### config.mk
export PLATFORM = asap7
export DESIGN_NAME = watch_dp
export DESIGN_NICKNAME = d
export VERILOG_FILES = /design/src/rtl/watch_pkg.sv /design/src/rtl/watch_dp_tick_gen.sv /design/src/rtl/watch_dp.sv
export SDC_FILE = /design/constraint.sdc
export NUM_CORES = 1
export LEC_CHECK = 0
export BUFFER_PORTS_ARGS = -buffer_cell BUFx2_ASAP7_75t_R
export CORE_ASPECT_RATIO = 0.7
export CORE_MARGIN = 1
export CORE_UTILIZATION = 45
export CORNER = BC
export CTS_BUF_LIST = BUFx8_ASAP7_75t_R
export CTS_CLUSTER_DIAMETER = 10
export DETAILED_ROUTE_END_ITERATION = 10
export PLACE_DENSITY = 0.71
export SETUP_SLACK_MARGIN = 20.0
export SLEW_MARGIN = 30
export SYNTH_ARGS = -nofsm -noshare
export SYNTH_HDL_FRONTEND = slang
export SYNTH_SLANG_ARGS = --single-unit
export TNS_END_PERCENT = 10
### constraint.sdc
# times in ps, capacitances in fF
create_clock -name clk -period 368 [get_ports clk]
set_input_delay 36.8 -clock clk [delete_from_list [all_inputs] [get_ports clk]]
set_output_delay 36.8 -clock clk [all_outputs]
set_load 0.5 [all_outputs]
### src/rtl/watch_pkg.sv
// Shared definitions for the watch: field widths, wrap limits, one-hot digit
// select codes and the single-field wrap helper used by the datapath.
package watch_pkg;

  localparam int SEC_W  = 6;
  localparam int MIN_W  = 6;
  localparam int HOUR_W = 5;

  localparam logic [SEC_W-1:0]  SEC_MAX  = 6'd59;
  localparam logic [MIN_W-1:0]  MIN_MAX  = 6'd59;
  localparam logic [HOUR_W-1:0] HOUR_MAX = 5'd23;

  localparam logic [2:0] DIGIT_SEL_SEC  = 3'b001;
  localparam logic [2:0] DIGIT_SEL_MIN  = 3'b010;
  localparam logic [2:0] DIGIT_SEL_HOUR = 3'b100;

  // One step up or down inside [0, max], wrapping at both ends.
  function automatic logic [5:0] wrap_step(input logic [5:0] val,
                                           input logic [5:0] max,
                                           input logic       up);
    if (up) return (val == max) ? 6'd0 : val + 6'd1;
    else    return (val == 6'd0) ? max : val - 6'd1;
  endfunction

endpackage

### src/rtl/watch_dp_tick_gen.sv
// 1 Hz prescaler: free-running counter 0..TICK_DIV-1 with a one-cycle
// sec_tick while the counter sits at its last value.
module tick_gen #(
  parameter int TICK_DIV = 100_000_000
) (
  input  logic clk,
  input  logic rst,
  output logic sec_tick
);

  localparam int CNT_W = (TICK_DIV > 1) ? $clog2(TICK_DIV) : 1;
  localparam logic [CNT_W-1:0] CNT_LAST = CNT_W'(TICK_DIV - 1);

  logic [CNT_W-1:0] cnt_q, cnt_d;

  always_comb begin
    cnt_d = (cnt_q == CNT_LAST) ? '0 : cnt_q + 1'b1;
  end

  always_ff @(posedge clk) begin
    if (rst) cnt_q <= '0;
    else     cnt_q <= cnt_d;
  end

  assign sec_tick = (cnt_q == CNT_LAST);

endmodule

### src/rtl/watch_dp.sv
// Time-keeping datapath: hh:mm:ss registers advanced by the prescaler tick,
// with per-field up/down adjustment that defers a colliding tick by one flag.
module watch_dp
  import watch_pkg::*;
#(
  parameter int TICK_DIV = 100_000_000
) (
  input  logic              clk,
  input  logic              rst,
  input  logic [2:0]        i_digit_pos,
  input  logic              i_up,
  input  logic              i_down,
  output logic [SEC_W-1:0]  o_sec,
  output logic [MIN_W-1:0]  o_min,
  output logic [HOUR_W-1:0] o_hour,
  output logic              o_tick
);

  logic sec_tick;

  tick_gen #(.TICK_DIV(TICK_DIV)) u_tick_gen (
    .clk      (clk),
    .rst      (rst),
    .sec_tick (sec_tick)
  );

  logic [SEC_W-1:0]  sec_q,  sec_d;
  logic [MIN_W-1:0]  min_q,  min_d;
  logic [HOUR_W-1:0] hour_q, hour_d;
  logic              pend_q, pend_d;
  logic              tick_q, tick_d;

  logic pos_legal;
  logic adj_valid;
  logic tick_req;
  logic [5:0] hour_step;

  always_comb begin
    pos_legal = (i_digit_pos == DIGIT_SEL_SEC) ||
                (i_digit_pos == DIGIT_SEL_MIN) ||
                (i_digit_pos == DIGIT_SEL_HOUR);
    adj_valid = (i_up ^ i_down) && pos_legal;
    tick_req  = sec_tick | pend_q;
  end

  // An adjustment always wins the cycle; a tick arriving alongside it is
  // parked in pend_q and applied in the next adjustment-free cycle.
  always_comb begin
    sec_d     = sec_q;
    min_d     = min_q;
    hour_d    = hour_q;
    pend_d    = 1'b0;
    tick_d    = 1'b0;
    hour_step = '0;
    if (adj_valid) begin
      pend_d = tick_req;
      case (i_digit_pos)
        DIGIT_SEL_SEC:  sec_d = wrap_step(sec_q, SEC_MAX, i_up);
        DIGIT_SEL_MIN:  min_d = wrap_step(min_q, MIN_MAX, i_up);
        DIGIT_SEL_HOUR: begin
          hour_step = wrap_step({1'b0, hour_q}, {1'b0, HOUR_MAX}, i_up);
          hour_d    = hour_step[HOUR_W-1:0];
        end
        default: ;
      endcase
    end else if (tick_req) begin
      tick_d = 1'b1;
      sec_d  = wrap_step(sec_q, SEC_MAX, 1'b1);
      if (sec_q == SEC_MAX) begin
        min_d = wrap_step(min_q, MIN_MAX, 1'b1);
        if (min_q == MIN_MAX) begin
          hour_step = wrap_step({1'b0, hour_q}, {1'b0, HOUR_MAX}, 1'b1);
          hour_d    = hour_step[HOUR_W-1:0];
        end
      end
    end
  end

  always_ff @(posedge clk) begin
    if (rst) begin
      sec_q  <= '0;
      min_q  <= '0;
      hour_q <= '0;
      pend_q <= 1'b0;
      tick_q <= 1'b0;
    end else begin
      sec_q  <= sec_d;
      min_q  <= min_d;
      hour_q <= hour_d;
      pend_q <= pend_d;
      tick_q <= tick_d;
    end
  end

  assign o_sec  = sec_q;
  assign o_min  = min_q;
  assign o_hour = hour_q;
  assign o_tick = tick_q;

endmodule
==> out/results.tsv, run 1 <==
metric	value	unit
finClkSkew	2.44	ps
fp-row-count	30	
fin_crit	256	ps
synth_comb_area_leader	simple AND/OR/NAND/NOR gates	
pre_cts_slack	107	ps
worstPathMaxFanout	8	
power_density	8490	nW/µm²
io_pins	25	
synth_flop_cell	DFFHQNx1	
cp_cell_sequence	OR5x2, OR3x2, OR4x2, OR4x1, XOR2x2, AND2x4	
viasPerCell	7.53	
postCtsSetupBuffers	0	
cts_hold_buffers	0	
worstHoldStart	rst	
dieArea	142	µm²
wl_per_cell	1.91	µm
cts.clk_slew.worst_paths	13	ps
r2r_start	u_tick_gen.cnt_q[0]$_SDFF_PP0_	
hp-class	in -> reg	
cts_root_buf	BUFx8	
status	completed	
ys_async_sr_fraction	0	%
cts_buffers	5	
first_iter_violations	122	
insertion_delay	37	ps
nets	367	
min_to	o_sec[2]$_SDFFE_PP0P_	
rsz0062_at_grt	false	
grt_pass1_vias	2787	
cts_tree	built	
ys_top_cells_by_area	DFFHQNx1 (30%), AND3x1 (7.0%), OR3x1 (5.0%)	
worst_r2r_endpoint	u_tick_gen.cnt_q[21]$_SDFF_PP0_	
core_region_area	95.4	µm²
synth.avg_cell_area	0.124	µm²
final_common_cell	DFFHQNx1	
synthXorXnorAreaFrac	5.50	%
syn_area	44.0	µm²
synthDistinctLibCells	41	
endpoint_kind	flop	
required	399	ps
fmax	3900	MHz
vias	3164	
synthAdderAreaFrac	0	%
finalSetupViolations	0	
port-buffer-count	24	
h-tree-depth	2	
die_w	13.8	µm
worstSetupPathType	reg -> reg	
areaGrowthSynthToFinish	5.40	%
postLayoutSetupSlackWorst	112	ps
cpPeakStageDelay	48	ps
tightestPinTransition	77.3	ps
syn_inst	354	
critPathLaunchType	flop	
most-common-layout-cells	DFFHQNx1 (46), AND3x1 (35), INVx1 (30)	
num_antenna_cells	0	
start_util	46.1	%
fin_crit_sh	69.7	%
grt_overflow	0	
cts_num_sinks	46	
dp.cells	413	
drv_slew	0	
finalSetupTns	0	ps
drt_drc_violations_left	0	
synth_top_area_share	30.5	%
drive_gt1_share	28.3	%
grt_start_max_net_pins	23	
worstRegToRegCells	6	
worstHoldPathCells	2	
gp_congestion	0.572	
fill_cells	465	
dp_hpwl	594	µm
die_h	10.3	µm
ys_ff_latch	46	
grt_pass1_wl	1300	µm
cp.arrival	288	ps
cap_violations	0	
r2r_slack	112	ps
yosys.area.top_type	DFFHQNx1	
critPathSlowestCell	DFFHQNx1	
drt_pass1_iterations	4	
ys_seq_area_share	30.5	%
yosys_warnings	1	
cts_buffer_depth	2	
synth_nets	361	
grt_use_total	6.84	%
final-hold-violation-count	0	
synthSimpleGateAreaFrac	36.1	%
startpoint	u_tick_gen.cnt_q[0]$_SDFF_PP0_	
cellLeakagePower	0.0294	µW
cts.repair.resized	0	
relSlewSlack	75.9	%
layout.cells.non_filler	420	
ant_nets	0	
synth_compound_area_share	20.1	%
wl	802	µm
ir_worst_vdd	2520	µV
-- worst max path at each step --
stage,cells after the start,endpoint,slack (ps)
final,6,u_tick_gen.cnt_q[21]$_SDFF_PP0_,112
after global routing,6,u_tick_gen.cnt_q[21]$_SDFF_PP0_,106
after CTS,6,u_tick_gen.cnt_q[21]$_SDFF_PP0_,112
after detailed placement,6,u_tick_gen.cnt_q[21]$_SDFF_PP0_,107
after global placement,6,u_tick_gen.cnt_q[21]$_SDFF_PP0_,110
after floorplan,6,u_tick_gen.cnt_q[21]$_SDFF_PP0_,116
-- metal layers --
metal / global-route usage, % / vias to the layer above / wire (µm)
M1: - / 1270 / -
M2: 18.1 / 1663 / 349
M3: 11.1 / 211 / 337
M4: 2.74 / 20 / 96
M5: 1.68 / 0 / 18
M6: 0 / 0 / 0
M7: 0 / - / 0
-- stage by stage --
step	instance area [µm²]	total power [µW]	utilization [%]	hold WS (ps)
2_1_floorplan	44.0	268	-	34.9
3_3_place_gp	45.4	271	47.6	36.0
3_5_place_dp	45.4	272	47.6	36.5
4_1_cts	46.4	395	48.6	26.5
5_1_grt	46.4	403	48.6	26.2
6_report	46.4	394	48.6	26.3
-- sequential cells by signal, indices dropped and copies added (netlist names) --
register / cells
o_hour: 5
o_min: 6
o_sec: 6
o_tick: 1
pend_q: 1
u_tick_gen.cnt_q: 27
-- worst max-delay path, delay by kind of cell (launching register included) --
family        cells  cell delay, ps
simple gates      5             172
flops             1              48
xor+xnor          1              28
-- final cells by class --
cell class | instances | area (µm²) | area share (%)
Timing Repair Buffer | 24 | 1.75 | 3.77
Clock inverter | 2 | 0.117 | 0.251
Tap cell | 60 | 1.75 | 3.77
Multi-Input combinational cell | 253 | 27.2 | 58.6
Clock buffer | 5 | 0.875 | 1.89
Sequential cell | 46 | 13.4 | 28.9
Inverter | 30 | 1.31 | 2.83
-- report_power, final --
group	internal, µW	switching [µW]
clock	63.6	63.8
sequential	193	7.59
combinational	29.1	36.2
-- Yosys cell counts, drive strengths merged (11+ instances only) --
cell,instances
INV,30
NAND2,20
OA211,11
AND2,11
OR3,29
OR2,17
AND3,37
NOR2,12
OR4,15
DFFHQN,46
AO21,14
BUF,25
OAI21,14
-- cells by family after synthesis --
kind of cell	count (synthesis)
AO/OA/AOI/OAI	73
XOR/XNOR	15
buffers and inverters	55
flip-flops	46
AND/OR/NAND/NOR	165
(Power assumes the default switching activity.)
==> run 2: changes to the inputs <==
Settings changed: PLACE_DENSITY 0.71 to 0.74.
Clock period 368 ps to 220 ps, I/O delays scaled along.
==> run 2 against run 1 <==
Against the previous run: critical endpoint unchanged; largest cell class unchanged; critical path depth is the same; first-iteration DRC count grew 8.2%; cell area grew 11%; count of clock-buffer cells in the layout is the same; sequential power grew 63%; largest power group unchanged; non-clock buffer count grew 51; sequential share of layout area shrank 2.9 points; clock skew grew 1.2 ps; final cell count grew 13%; the run now ends with setup timing unresolved.
==> out/results.tsv, run 2 (synthesized netlist as in run 1, its figures left out) <==
metric	value	unit
worstRegToRegCells	6	
endpoint_kind	flop	
dieArea	142	µm²
drive_gt1_share	37.9	%
seq_power_share	46.9	%
core_region_area	95.4	µm²
areaGrowthSynthToFinish	17.2	%
largest-register	u_tick_gen.cnt_q	
die_w	13.8	µm
status	finished with violations	
vias	3479	
cts_buffers	5	
hp-class	in -> reg	
cts_tree	built	
r2r_start	u_tick_gen.cnt_q[0]$_SDFF_PP0_	
fmax	4480	MHz
nets	420	
ir_worst_vdd	4780	µV
cellLeakagePower	0.0367	µW
cts_hold_buffers	0	
power_density	13500	nW/µm²
cts_num_sinks	46	
finalInstanceArea	51.6	µm²
drv_slew	0	
grt_start_max_net_pins	21	
start_util	46.1	%
r2r_slack	-3	ps
tightestPinTransition	57.8	ps
io_pins	25	
grt_overflow	0	
first_iter_violations	132	
most-common-layout-cells	BUFx3 (47), DFFHQNx1 (46), AND3x1 (35)	
worstSetupPathType	reg -> reg	
num_antenna_cells	0	
h-tree-depth	2	
wl_per_cell	1.89	µm
p_switching	196	µW
cap_violations	0	
finClkSkew	3.68	ps
cts_root_buf	BUFx8	
rsz0062_at_grt	true	
insertion_delay	39	ps
finalSetupViolations	2	
dp.cells	461	
drt_pass1_iterations	4	
fin_crit	223	ps
wl	896	µm
fin_crit_sh	101	%
drt_drc_violations_left	0	
postLayoutSetupSlackWorst	-3.04	ps
gp_congestion	0.551	
regArea	13.4	µm²
worst_r2r_endpoint	u_tick_gen.cnt_q[21]$_SDFF_PP0_	
multi_input_area	27.5	µm²
violations	setup timing	
relSlewSlack	81.9	%
grt_use_total	7.32	%
port-buffer-count	24	
worstHoldPathCells	3	
die_h	10.3	µm
startpoint	u_tick_gen.cnt_q[0]$_SDFF_PP0_	
final_common_cell	BUFx3	
dp_hpwl	663	µm
clock_power_share	32.8	%
grt_pass1_vias	2962	
cp.arrival	255	ps
fp-row-count	30	
final-hold-violation-count	0	
worstPathMaxFanout	5	
endpoint	u_tick_gen.cnt_q[21]$_SDFF_PP0_	
cts.clk_slew.worst_paths	19	ps
fill_cells	483	
largest_reg_flops	27	
layout.cells.non_filler	474	
grt_pass1_wl	1400	µm
pwr-share-comb	20.3	%
p_sw_share	28.1	%
internal-power	502	µW
place_area	49.6	µm²
critPathLaunchType	flop	
viasPerCell	7.34	
cts_buffer_depth	2	
ant_nets	0	
required	252	ps
[run 2: cell types whose count changed in the layout (fill, tap and decap cells not counted), sizes merged]
cell / delta
BUF: +51
OA211: +2
INV: +1
[run 2: what timing repair did]
action                                  4_1_cts  5_1_grt
setup buffers                                 0        3
endpoints found under the hold margin         0        0
pin swaps                                    42       29
cloned                                        0        2
endpoints found under the setup margin       27       30
resized for setup                             3        2
[run 2: cell type report]
cell class / count / share of cell area [%]
Multi-Input combinational cell: 255 / 53.4
Clock inverter: 3 / 0.481
Clock buffer: 5 / 1.70
Timing Repair Buffer: 75 / 12.5
Tap cell: 60 / 3.39
Inverter: 30 / 2.55
Sequential cell: 46 / 26.0
[run 2: metrics by stage]
step           setup TNS (ps)  power, µW  setup slack [ps]  hold WS, ps  util (%)
4_1_cts                 -1.73        693             -1.73         16.9      53.4
3_3_place_gp            -7.59        471             -4.81         35.7      52.1
6_report                -5.29        698             -3.04         17.8      54.1
3_5_place_dp            -12.5        472             -6.66         36.1      52.1
2_1_floorplan            -310        448             -31.9         34.9         -
5_1_grt                 -13.4        712             -7.48         18.0      54.1
[run 2: how the worst min path moves through the flow]
stage                                     from                         endpoint  slack (ps)
2_1_floorplan  u_tick_gen.cnt_q[24]$_SDFF_PP0_  u_tick_gen.cnt_q[24]$_SDFF_PP0_          35
3_3_place_gp   u_tick_gen.cnt_q[24]$_SDFF_PP0_  u_tick_gen.cnt_q[24]$_SDFF_PP0_          36
3_5_place_dp   u_tick_gen.cnt_q[24]$_SDFF_PP0_  u_tick_gen.cnt_q[24]$_SDFF_PP0_          36
4_1_cts                                    rst            o_min[2]$_SDFFE_PP0P_          17
5_1_grt                                    rst            o_sec[2]$_SDFFE_PP0P_          18
6_report                                   rst            o_sec[2]$_SDFFE_PP0P_          18
[run 2: metal layers]
layer	routed length, µm	vias up	global-route usage (%)
M7	0	-	0
M6	0	0	0
M5	14	0	1.48
M4	126	13	1.83
M3	377	260	12.0
M2	377	1822	20.5
M1	-	1384	-
[run 2: power by group through the flow]
| stage | Clock, µW | Combinational, µW | Sequential (µW) |
|---|---|---|---|
| CTS | 231 | 134 | 328 |
| detailed placement | 0 | 133 | 339 |
| global route | 238 | 146 | 328 |
| floorplan | 0 | 110 | 338 |
| finish | 229 | 141 | 327 |
| global placement | 0 | 132 | 339 |
[run 2: worst max-delay path: stages (launching register included)]
cell and delay (ps):
DFFHQNx1 39, OR5x2 42, OR3x2 27, OR4x2 35, OR4x1 32, XOR2x2 27, AND2x4 13
==> run 3: changes to the inputs <==
Settings changed: PLACE_DENSITY 0.74 to 0.71.
Clock period 220 ps to 212 ps, I/O delays scaled along.
==> run 3 against run 2 <==
Against the previous run: fmax barely moved; utilization rose by 1.7 points; combinational power rose by 8%; total power rose by 6.2%; critical path type unchanged; setup slack got worse by 8.1 ps; final cell count rose by 3.2%; largest power group unchanged; clock skew fell by 0.58 ps; non-clock buffer count rose by 15; the flow still finishes with violations (setup timing).
==> out/results.tsv, run 3 (synthesized netlist as in run 1, its figures left out) <==
metric	value	unit
critPathLaunchType	flop	
wl_per_cell	1.93	µm
nets	435	
cts_tree	built	
worstSetupPathType	reg -> reg	
postLayoutSetupSlackWorst	-11.2	ps
place_area	51.2	µm²
violations	setup timing	
die_h	10.3	µm
io_pins	25	
power_density	13900	nW/µm²
hp-class	in -> reg	
grt_overflow	0	
vias	3602	
core_region_area	95.4	µm²
first_iter_violations	94	
finalInstanceArea	53.2	µm²
num_antenna_cells	0	
cp.arrival	256	ps
cellLeakagePower	0.0390	µW
relSlewSlack	84.0	%
finalPower	741	µW
fin_crit	223	ps
dp_hpwl	695	µm
fp-row-count	30	
grt_use_total	7.81	%
rsz0062_at_grt	true	
drv_slew	0	
areaGrowthSynthToFinish	20.8	%
fin_crit_sh	105	%
h-tree-depth	2	
start_util	46.1	%
grt_start_max_net_pins	19	
cts_hold_buffers	0	
final_common_cell	BUFx3	
viasPerCell	7.37	
worstPathMaxFanout	4	
dieArea	142	µm²
most-common-layout-cells	BUFx3 (60), DFFHQNx1 (46), AND3x1 (35)	
holdWs	9.33	ps
drive_gt1_share	40.1	%
largest-register	u_tick_gen.cnt_q	
cts_buffer_depth	2	
cts_buffers	5	
finClkSkew	3.10	ps
fmax	4480	MHz
ant_nets	0	
drt_pass1_iterations	6	
endpoint_kind	flop	
wl	946	µm
drt_drc_violations_left	0	
insertion_delay	38	ps
cts_root_buf	BUFx8	
grt_pass1_wl	1480	µm
status	finished with violations	
ir_worst_vdd	4860	µV
cap_violations	0	
gp_congestion	0.545	
cts_num_sinks	46	
finalSetupViolations	6	
grt_pass1_vias	3235	
port-buffer-count	24	
pre_cts_slack	-14.0	ps
largest_reg_flops	27	
cts.clk_slew.worst_paths	16	ps
die_w	13.8	µm
required	245	ps
final-hold-violation-count	0	
tightestPinTransition	51.2	ps
## run 3: path summary, 6_finish.rpt
| path | start | endpoint | depth (start not counted) | slack, ps |
|---|---|---|---|---|
| max reg2reg | u_tick_gen.cnt_q[4]$_SDFF_PP0_ | u_tick_gen.cnt_q[21]$_SDFF_PP0_ | 6 | -11 |
| min | rst | o_min[3]$_SDFFE_PP0P_ | 3 | 9 |
| max | u_tick_gen.cnt_q[4]$_SDFF_PP0_ | u_tick_gen.cnt_q[21]$_SDFF_PP0_ | 6 | -11 |
| min reg2reg | u_tick_gen.cnt_q[24]$_SDFF_PP0_ | u_tick_gen.cnt_q[24]$_SDFF_PP0_ | 1 | 36 |
## run 3: per-stage QoR
| stage | setup TNS (ps) | util (%) | std cells |
|---|---|---|---|
| after floorplan | -519 | - | 354 |
| after global placement | -60.5 | 53.7 | 476 |
| after detailed placement | -103 | 53.7 | 476 |
| after CTS | -21.8 | 55.6 | 487 |
| after global routing | -77.5 | 55.7 | 489 |
| final | -30.1 | 55.7 | 489 |
## run 3: worst max-delay path, cell delays in order, from the launching register on
cell and delay, ps:
DFFHQNx1 40, OR5x2 43, OR3x2 27, OR4x2 32
OR4x1 35, XOR2x2 27, AND2x4 13
## run 3: power by group
group | leakage, µW | internal (µW) | switching, µW
combinational | 0.0305 | 74.1 | 78.3
sequential | 0.00757 | 335 | 5.53
clock | 0.00101 | 119 | 130
total | 0.0390 | 528 | 214
## run 3: routing by layer
layer	routed length (µm)	vias up	track usage, %
M4	127	22	2.77
M7	0	-	0
M2	382	1922	19.8
M6	0	0	0
M5	15	2	1.60
M3	421	243	14.0
M1	-	1413	-
## run 3: cell type report
type / instances / area [µm²]
Clock buffer: 5 / 0.875
Clock inverter: 3 / 0.306
Fill cell: 516 / 42.2
Inverter: 30 / 1.31
Multi-Input combinational cell: 255 / 27.6
Sequential cell: 46 / 13.4
Tap cell: 60 / 1.75
Timing Repair Buffer: 90 / 7.87
## run 3: timing repair
item                                    in CTS  in global routing
endpoints found under the hold margin        0                  0
pin swaps                                   41                 24
setup buffers                                1                  2
gates cloned                                 2                  0
endpoints found under the setup margin      36                 36
gates resized for setup                      6                  0
